**config.mk**
```make
export PLATFORM = asap7
export DESIGN_NAME = lcd_char_driver
export DESIGN_NICKNAME = d
export VERILOG_FILES = /design/src/rtl/lcd_pkg.sv /design/src/rtl/lcd_byte_tx.sv /design/src/rtl/lcd_char_driver.sv
export SDC_FILE = /design/constraint.sdc
export NUM_CORES = 2
export LEC_CHECK = 0
export BUFFER_PORTS_ARGS = -buffer_cell BUFx2_ASAP7_75t_R
export CAP_MARGIN = 20
export CELL_PAD_IN_SITES_DETAIL_PLACEMENT = 1
export CELL_PAD_IN_SITES_GLOBAL_PLACEMENT = 1
export CORE_UTILIZATION = 38
export CORNER = BC
export DETAILED_ROUTE_END_ITERATION = 8
export GPL_TIMING_DRIVEN = 0
export PLACE_DENSITY = 0.71
export RECOVER_POWER = 100
export SLEW_MARGIN = 5
export SYNTH_ARGS = -nofsm -noshare
export SYNTH_HDL_FRONTEND = slang
export SYNTH_SLANG_ARGS = --single-unit
```
**constraint.sdc**
```tcl
# times in ps, capacitances in fF
create_clock -name clk -period 780 [get_ports clk]
set_clock_uncertainty 15 [all_clocks]
set_input_delay 0 -clock clk [delete_from_list [all_inputs] [get_ports clk]]
set_output_delay 0 -clock clk [all_outputs]
set_load 1 [all_outputs]
```
**src/rtl/lcd_pkg.sv**
```systemverilog
// Shared constants, state encodings and helpers for the character LCD driver.
package lcd_pkg;

  // HD44780 command bytes
  localparam logic [7:0] FUNC_SET = 8'h38;  // 8-bit bus, 2 lines, 5x8 font
  localparam logic [7:0] DISP_ON  = 8'h0C;  // display on, cursor off
  localparam logic [7:0] ENTRY    = 8'h06;  // increment, no shift
  localparam logic [7:0] CLEAR    = 8'h01;  // clear display (slow)
  localparam logic [7:0] SET_CG   = 8'h40;  // CGRAM address base
  localparam logic [7:0] SET_DD   = 8'h80;  // DDRAM address base

  // Main sequencer states
  typedef enum logic [2:0] {
    ST_INIT    = 3'd0,
    ST_SCAN    = 3'd1,
    ST_CG_ADDR = 3'd2,
    ST_CG_DATA = 3'd3,
    ST_DD_ADDR = 3'd4,
    ST_DD_DATA = 3'd5
  } lcd_state_e;

  // Byte transmitter states
  typedef enum logic [1:0] {
    TX_IDLE = 2'd0,
    TX_HIGH = 2'd1,
    TX_LOW  = 2'd2,
    TX_WAIT = 2'd3
  } tx_state_e;

  // DDRAM address of column 0 for a given display row
  function automatic logic [6:0] row_base(input logic [1:0] row, input int unsigned cols);
    logic [6:0] c;
    c = 7'(cols);
    case (row)
      2'd0:    return 7'h00;
      2'd1:    return 7'h40;
      2'd2:    return c;
      default: return 7'h40 + c;
    endcase
  endfunction

  // Power-up command sequence, in transmit order
  function automatic logic [7:0] init_cmd(input logic [1:0] idx);
    case (idx)
      2'd0:    return FUNC_SET;
      2'd1:    return DISP_ON;
      2'd2:    return ENTRY;
      default: return CLEAR;
    endcase
  endfunction

endpackage

```
**src/rtl/lcd_byte_tx.sv**
```systemverilog
// Single-byte LCD bus transmitter: holds rs/data for the whole transaction,
// pulses lcd_en high for STEP_CYCLES then low for STEP_CYCLES, and optionally
// adds CLR_CYCLES of settle time (used after the clear-display command).
// Handshake: start_i is only honoured while busy_o is low; done_o pulses for
// one cycle when the transaction, including any long wait, has finished.
module lcd_byte_tx
  import lcd_pkg::*;
#(
  parameter int STEP_CYCLES = 3000,
  parameter int CLR_CYCLES  = 150000
) (
  input  logic       clk,
  input  logic       reset,
  input  logic       start_i,
  input  logic       rs_i,
  input  logic [7:0] byte_i,
  input  logic       long_wait_i,
  output logic       busy_o,
  output logic       done_o,
  output logic       lcd_en_o,
  output logic       lcd_rs_o,
  output logic [7:0] lcd_dat_o
);

  localparam int CNT_MAX = (CLR_CYCLES > STEP_CYCLES) ? CLR_CYCLES : STEP_CYCLES;
  localparam int CW      = $clog2(CNT_MAX + 1);
  localparam logic [CW-1:0] STEP_LAST = CW'(STEP_CYCLES - 1);
  localparam logic [CW-1:0] CLR_LAST  = CW'(CLR_CYCLES - 1);

  tx_state_e   state_q;
  logic [CW-1:0] cnt_q;
  logic        long_q;
  logic        en_q;
  logic        rs_q;
  logic [7:0]  dat_q;
  logic        done_q;

  // Phase sequencer: latch byte at start, time the enable pulse and settle gap
  always_ff @(posedge clk) begin
    if (reset) begin
      state_q <= TX_IDLE;
      cnt_q   <= '0;
      long_q  <= 1'b0;
      en_q    <= 1'b0;
      rs_q    <= 1'b0;
      dat_q   <= 8'h00;
      done_q  <= 1'b0;
    end else begin
      done_q <= 1'b0;
      case (state_q)
        TX_IDLE: begin
          if (start_i) begin
            rs_q    <= rs_i;
            dat_q   <= byte_i;
            long_q  <= long_wait_i;
            en_q    <= 1'b1;
            cnt_q   <= STEP_LAST;
            state_q <= TX_HIGH;
          end
        end
        TX_HIGH: begin
          if (cnt_q == '0) begin
            en_q    <= 1'b0;
            cnt_q   <= STEP_LAST;
            state_q <= TX_LOW;
          end else begin
            cnt_q <= cnt_q - CW'(1);
          end
        end
        TX_LOW: begin
          if (cnt_q == '0) begin
            if (long_q) begin
              cnt_q   <= CLR_LAST;
              state_q <= TX_WAIT;
            end else begin
              done_q  <= 1'b1;
              state_q <= TX_IDLE;
            end
          end else begin
            cnt_q <= cnt_q - CW'(1);
          end
        end
        TX_WAIT: begin
          if (cnt_q == '0) begin
            done_q  <= 1'b1;
            state_q <= TX_IDLE;
          end else begin
            cnt_q <= cnt_q - CW'(1);
          end
        end
        default: state_q <= TX_IDLE;
      endcase
    end
  end

  assign busy_o    = (state_q != TX_IDLE);
  assign done_o    = done_q;
  assign lcd_en_o  = en_q;
  assign lcd_rs_o  = rs_q;
  assign lcd_dat_o = dat_q;

endmodule

```
**src/rtl/lcd_char_driver.sv**
```systemverilog
// Character LCD driver: framebuffer + CGRAM shadow with per-entry dirty bits.
// Only dirty glyphs (first) and dirty cells are pushed to the panel; a tracked
// DDRAM cursor lets runs of adjacent cells on one row skip the address command.
module lcd_char_driver
  import lcd_pkg::*;
#(
  parameter int         ROWS        = 4,
  parameter int         COLS        = 20,
  parameter int         STEP_CYCLES = 3000,
  parameter int         CLR_CYCLES  = 150000,
  parameter logic [7:0] FILL_CHAR   = 8'h20,
  localparam int        CELLS       = ROWS * COLS,
  localparam int        AW          = $clog2(CELLS)
) (
  input  logic          clk,
  input  logic          reset,
  input  logic          wr_en,
  input  logic [AW-1:0] wr_addr,
  input  logic [7:0]    wr_data,
  input  logic          cg_wr_en,
  input  logic [5:0]    cg_addr,
  input  logic [4:0]    cg_data,
  output logic          init_done,
  output logic          idle,
  output logic          lcd_rs,
  output logic          lcd_rw,
  output logic          lcd_en,
  output logic [7:0]    lcd_dat,
  output logic [2:0]    dbg_state_o
);

  // Buffers and dirty tracking
  logic [7:0]       fb_q [CELLS];
  logic [4:0]       cg_q [64];
  logic [CELLS-1:0] cell_dirty_q;
  logic [7:0]       glyph_dirty_q;

  // Sequencer registers
  lcd_state_e    state_q;
  logic [1:0]    init_idx_q;
  logic          pend_q;       // a byte has been issued and its done is awaited
  logic          tx_start_q;
  logic          tx_rs_q;
  logic [7:0]    tx_byte_q;
  logic          tx_long_q;
  logic [2:0]    glyph_q;
  logic [2:0]    row_q;
  logic [AW-1:0] cell_q;
  logic [6:0]    addr_q;
  logic [6:0]    cur_q;        // where the panel's DDRAM cursor currently points
  logic          cur_valid_q;
  logic          init_done_q;
  logic          idle_q;
  logic          idle_d;

  // Transmitter interface
  logic tx_busy;
  logic tx_done;

  // Scan results
  logic          wr_ok;
  logic          cg_any;
  logic [2:0]    cg_first;
  logic          dd_any;
  logic [AW-1:0] dd_first;
  logic [1:0]    tgt_row;
  logic [6:0]    tgt_col;
  logic [6:0]    tgt_addr;

  assign wr_ok = wr_en && (32'(wr_addr) < CELLS);

  // Upstream write port into the shadow buffers
  always_ff @(posedge clk) begin
    if (reset) begin
      for (int i = 0; i < CELLS; i++) fb_q[i] <= FILL_CHAR;
      for (int i = 0; i < 64; i++) cg_q[i] <= 5'd0;
    end else begin
      if (wr_ok) fb_q[wr_addr] <= wr_data;
      if (cg_wr_en) cg_q[cg_addr] <= cg_data;
    end
  end

  // Lowest-index dirty glyph and cell, plus the DDRAM address of that cell
  always_comb begin
    cg_any   = |glyph_dirty_q;
    cg_first = 3'd0;
    for (int i = 7; i >= 0; i--) begin
      if (glyph_dirty_q[i]) cg_first = 3'(i);
    end
    dd_any   = |cell_dirty_q;
    dd_first = '0;
    for (int i = CELLS - 1; i >= 0; i--) begin
      if (cell_dirty_q[i]) dd_first = AW'(i);
    end
    tgt_row  = 2'(32'(dd_first) / COLS);
    tgt_col  = 7'(32'(dd_first) % COLS);
    tgt_addr = row_base(tgt_row, COLS) + tgt_col;
  end

  // Idle only when fully drained and no write arrived this cycle
  always_comb begin
    idle_d = init_done_q && (state_q == ST_SCAN) && !cg_any && !dd_any &&
             !tx_busy && !pend_q && !tx_start_q && !wr_ok && !cg_wr_en;
  end

  // Main sequencer: init, scan for dirty entries, emit command/data bytes
  always_ff @(posedge clk) begin
    if (reset) begin
      state_q       <= ST_INIT;
      init_idx_q    <= 2'd0;
      pend_q        <= 1'b0;
      tx_start_q    <= 1'b0;
      tx_rs_q       <= 1'b0;
      tx_byte_q     <= 8'h00;
      tx_long_q     <= 1'b0;
      glyph_q       <= 3'd0;
      row_q         <= 3'd0;
      cell_q        <= '0;
      addr_q        <= 7'd0;
      cur_q         <= 7'd0;
      cur_valid_q   <= 1'b0;
      init_done_q   <= 1'b0;
      idle_q        <= 1'b0;
      cell_dirty_q  <= '1;
      glyph_dirty_q <= '1;
    end else begin
      tx_start_q <= 1'b0;
      idle_q     <= idle_d;
      case (state_q)
        ST_INIT: begin
          if (!pend_q) begin
            pend_q     <= 1'b1;
            tx_start_q <= 1'b1;
            tx_rs_q    <= 1'b0;
            tx_byte_q  <= init_cmd(init_idx_q);
            tx_long_q  <= (init_idx_q == 2'd3);
          end else if (tx_done) begin
            pend_q <= 1'b0;
            if (init_idx_q == 2'd3) begin
              init_done_q <= 1'b1;
              state_q     <= ST_SCAN;
            end else begin
              init_idx_q <= init_idx_q + 2'd1;
            end
          end
        end
        ST_SCAN: begin
          if (cg_any) begin
            glyph_q <= cg_first;
            state_q <= ST_CG_ADDR;
          end else if (dd_any) begin
            cell_q <= dd_first;
            addr_q <= tgt_addr;
            // Column 0 always re-addresses: the panel cursor does not wrap rows
            if (cur_valid_q && (cur_q == tgt_addr) && (tgt_col != 7'd0)) begin
              state_q <= ST_DD_DATA;
            end else begin
              state_q <= ST_DD_ADDR;
            end
          end
        end
        ST_CG_ADDR: begin
          if (!pend_q) begin
            pend_q     <= 1'b1;
            tx_start_q <= 1'b1;
            tx_rs_q    <= 1'b0;
            tx_byte_q  <= SET_CG | {2'b00, glyph_q, 3'b000};
            tx_long_q  <= 1'b0;
          end else if (tx_done) begin
            pend_q  <= 1'b0;
            row_q   <= 3'd0;
            state_q <= ST_CG_DATA;
          end
        end
        ST_CG_DATA: begin
          if (!pend_q) begin
            pend_q     <= 1'b1;
            tx_start_q <= 1'b1;
            tx_rs_q    <= 1'b1;
            tx_byte_q  <= {3'b000, cg_q[{glyph_q, row_q}]};
            tx_long_q  <= 1'b0;
            if (row_q == 3'd0) glyph_dirty_q[glyph_q] <= 1'b0;
          end else if (tx_done) begin
            pend_q <= 1'b0;
            if (row_q == 3'd7) begin
              cur_valid_q <= 1'b0;
              state_q     <= ST_SCAN;
            end else begin
              row_q <= row_q + 3'd1;
            end
          end
        end
        ST_DD_ADDR: begin
          if (!pend_q) begin
            pend_q     <= 1'b1;
            tx_start_q <= 1'b1;
            tx_rs_q    <= 1'b0;
            tx_byte_q  <= SET_DD | {1'b0, addr_q};
            tx_long_q  <= 1'b0;
          end else if (tx_done) begin
            pend_q      <= 1'b0;
            cur_q       <= addr_q;
            cur_valid_q <= 1'b1;
            state_q     <= ST_DD_DATA;
          end
        end
        ST_DD_DATA: begin
          if (!pend_q) begin
            pend_q               <= 1'b1;
            tx_start_q           <= 1'b1;
            tx_rs_q              <= 1'b1;
            tx_byte_q            <= fb_q[cell_q];
            tx_long_q            <= 1'b0;
            cell_dirty_q[cell_q] <= 1'b0;
          end else if (tx_done) begin
            pend_q  <= 1'b0;
            cur_q   <= cur_q + 7'd1;
            state_q <= ST_SCAN;
          end
        end
        default: state_q <= ST_INIT;
      endcase
      // Writes land after the sequencer's clears so a same-cycle write re-dirties
      if (wr_ok) cell_dirty_q[wr_addr] <= 1'b1;
      if (cg_wr_en) glyph_dirty_q[cg_addr[5:3]] <= 1'b1;
    end
  end

  lcd_byte_tx #(
    .STEP_CYCLES(STEP_CYCLES),
    .CLR_CYCLES (CLR_CYCLES)
  ) u_tx (
    .clk        (clk),
    .reset      (reset),
    .start_i    (tx_start_q),
    .rs_i       (tx_rs_q),
    .byte_i     (tx_byte_q),
    .long_wait_i(tx_long_q),
    .busy_o     (tx_busy),
    .done_o     (tx_done),
    .lcd_en_o   (lcd_en),
    .lcd_rs_o   (lcd_rs),
    .lcd_dat_o  (lcd_dat)
  );

  assign init_done   = init_done_q;
  assign idle        = idle_q;
  assign lcd_rw      = 1'b0;
  assign dbg_state_o = state_q;

endmodule

```
==> qor.yml <==
run_status:
  status: "finished, final reports clean"
power:
  vdd_ir_drop_max_mv: 2.80
  leakage_nw: 585
  power_density_nw_per_um2: 5420
  finalPower_w: 0.00461
route:
  dr_wl_m4_um: 4430
  avgRoutedWirePerCell_um: 4.21
  num_vias: 66300
  m3_length_um: 13800
  vias_per_cell: 9.52
  dr.first_iter.drc_count: 1584
  wl_m2_um: 10100
  drt.antenna.violating_nets: 0
  routed_wl_um: 29300
  drc: 0
  drt_first_pass_iters: 6
clock_tree:
  tritoncts: "done"
  h-tree-depth: 2
  cts_buffer_depth: 3
  clk_latency_ps: 91
  cts_buffers: 59
  cts-root-buf: "BUFx16f"
  cts_setup_buffers: 0
  clk_pin_slew_ps: 20
  cts.sinks: 1132
setup_path:
  critical_path.slowest_cell: "DFFHQNx1"
  max_stage_delay_ps: 50
  worstPathCellList: "NAND2x2 -> AOI21x1 -> OA211x2 -> OA211x2 -> OA211x2 -> OA211x2 -> OA211x2 -> OA211x2 -> OA211x2 -> OA211x2 -> OA211x2 -> OAI22x1 -> OA21x2 -> OA21x2 -> AND4x1 -> OR4x1 -> AO31x2"
  endpoint_kind: "register"
  required_ps: 838
  crit_top_cell: "OA211x2"
  critPathLaunchType: "register"
  setup.worst_path.start: "cell_dirty_q[74]$_SDFF_PP1_"
  rr_startpoint: "cell_dirty_q[74]$_SDFF_PP1_"
  cp.arrival_ps: 477
  worst-setup-path-type: "reg -> reg"
  cp_max_fo: 4
placed_design:
  gp_congestion: 0.643
  io_buffers: 32
  dp_hpwl_um: 20500
timing:
  relSlewSlack_pct: 68.9
  rsz0062_at_grt: "false"
  final-setup-viol-count: 0
  period_share_pct: 53.7
  slew_viol_final: 0
  fmaxAchievable_ghz: 2.39
  setup-tns-final_ps: 0
  period_minus_slack_ps: 419
  hold_viol_final: 0
  worst_pin_slew_ps: 99.6
final_layout:
  antenna_cells: 0
  area.growth.synth_to_final_pct: 7.91
  num-nets-final: 6517
  drive_above_1_share_pct: 29.4
synth:
  ys_seq_area_share_pct: 41.9
  syn-instance-count: 6213
  ys_ff_latch: 1132
  yosysUniqueCellTypes: 45
  synthesis.nets: 6243
  synth_area_per_cell_um2: 0.127
  ys_warn_count: 3
  async_reset_ff_share_pct: 0
  ys.flop_type: "DFFHQNx1"
  synthesis.area_um2: 788
global_route:
  grt_max_degree: 27
  grt_pass1_vias: 56300
  grt_pass1_wl_um: 39400
  grt_overflow: 0
  grt_use_total_pct: 14.9
floorplan:
  num_io_pins: 46
  die_h_um: 47.5
  core_area_um2: 2060
  start_util_pct: 38.2
  rows: 168
  fp.dieW_um: 47.5
  dieArea_um2: 2260
job:
  maxCapViolCount: 0
hold_path:
  worstHoldStart: "cg_data[0]"
  hold_class: "in -> reg"
## synthesized netlist by cell type, types with 18 or more instances
| cell | count | area [um^2] |
|---|---|---|
| DFFHQNx1 | 1132 | 330 |
| INVx1 | 849 | 37.1 |
| AO32x1 | 565 | 65.9 |
| NAND2x1 | 533 | 46.6 |
| BUFx2 | 531 | 38.7 |
| OA21x2 | 420 | 42.9 |
| OA211x2 | 397 | 46.3 |
| OAI21x1 | 396 | 46.2 |
| AO21x1 | 375 | 32.8 |
| OR3x1 | 249 | 21.8 |
| AND3x1 | 200 | 17.5 |
| AND2x2 | 199 | 17.4 |
| AOI21x1 | 94 | 11.0 |
| AO22x1 | 74 | 9.71 |
| AND4x1 | 46 | 4.69 |
| NOR2x1 | 36 | 3.15 |
| AO221x1 | 18 | 2.62 |
## logic make-up (layout without fill, tap and decap cells)
group,count (synthesis),count (layout),synth area share (%)
other cells,1,1,0.00555
simple gates,1300,1300,14.7
fa+ha+maj,2,2,0.0333
buf+inv,1398,1722,9.87
xor+xnor,13,13,0.265
flops,1132,1132,41.9
compound gates,2367,2367,33.3
## report_power, final
part           internal, W  total (W)  leakage, nW  switching, W
Combinational    0.0000911   0.000285          371      0.000194
Sequential         0.00221    0.00222          180     0.0000132
Clock              0.00125    0.00210         34.5      0.000847
## what timing repair did
item                      4_1_cts  5_1_grt
gates resized for setup         0        0
hold endpoints to repair     1050        0
hold buffers                  181        0
## cells in the final DEF, fill, tap and decap left out, types with 9 or more instances in the layout
cell type,netlist,routed
NAND2x1,533,533
AO22x1,74,74
AND4x1,46,47
BUFx4f,8,17
AO221x1,18,18
AO21x1,375,375
OA21x2,420,420
AND2x2,199,199
AND5x1,10,10
INVx1,849,849
NOR2x1,36,36
AND3x1,200,200
OR3x1,249,249
OA211x2,397,397
AO32x1,565,565
BUFx24,0,62
AOI21x1,94,94
BUFx2,531,756
AOI22x1,13,13
DFFHQNx1,1132,1132
OAI21x1,396,396
XNOR2x2,9,9
INVx3,0,10
## state kept, by name, summed over array words and instances (netlist names), 2 cells and up, named ones only
| signal | cells |
|---|---|
| cur_q | 7 |
| cell_q | 7 |
| cg_q | 320 |
| glyph_dirty_q | 8 |
| row_q | 3 |
| u_tx.state_q | 2 |
| dbg_state_o | 3 |
| cell_dirty_q | 80 |
| u_tx.lcd_dat_o | 8 |
| fb_q | 640 |
| init_idx_q | 2 |
| tx_byte_q | 8 |
| glyph_q | 3 |
| u_tx.cnt_q | 18 |
| addr_q | 5 |
## per-stage QoR
step | cell area [um^2] | util, % | std cells | hold slack, ps | worst slack, ps
global route | 850 | 41.2 | 6958 | 7.82 | 352
CTS | 850 | 41.2 | 6958 | 0.370 | 361
finish | 850 | 41.2 | 6958 | 9.82 | 361
floorplan | 788 | - | 6213 | 8.93 | 389
detailed placement | 802 | 38.9 | 6666 | 18.8 | 363
global placement | 802 | 38.9 | 6666 | 18.9 | 360
## path summary, 6_finish.rpt
| kind | end | slack (ps) | depth (start not counted) |
|---|---|---|---|
| setup / recovery | dbg_state_o[0]$_SDFFE_PP0P_ | 361 | 17 |
| hold / removal | cg_q[7][0]$_SDFFCE_PN0P_ | 10 | 8 |
| setup reg to reg | dbg_state_o[0]$_SDFFE_PP0P_ | 361 | 17 |
| hold reg to reg | fb_q[46][5]$_SDFFCE_PN1P_ | 20 | 1 |
## cell type report
type                    count  area (um^2)
fillers                 12300         1210
flip-flops and latches   1132          330
clock buffers              92         32.3
inverters                 849         37.1
multi-input cells        3682          380
well taps                 421         12.3
plain buffers             549         40.4
clock inverters            19         2.51
repair buffers            213         15.5
tie cells                   1       0.0437
## metal layers
layer | up-vias | share of wire, % | global-route usage, %
M7 | - | 0 | 0
M6 | 4 | 0.13 | 0.0979
M5 | 28 | 3.0 | 3.00
M4 | 520 | 15 | 5.96
M3 | 5313 | 47 | 29.9
M2 | 37900 | 35 | 33.5
M1 | 22500 | - | -
## critical path: cells and delay by family, from the launching register on
family / cells / cell delay [ps]
flip-flops: 1 / 50
AO/OA/AOI/OAI: 14 / 283
AND/OR/NAND/NOR: 3 / 57
Power figures use the tool's default switching activity.
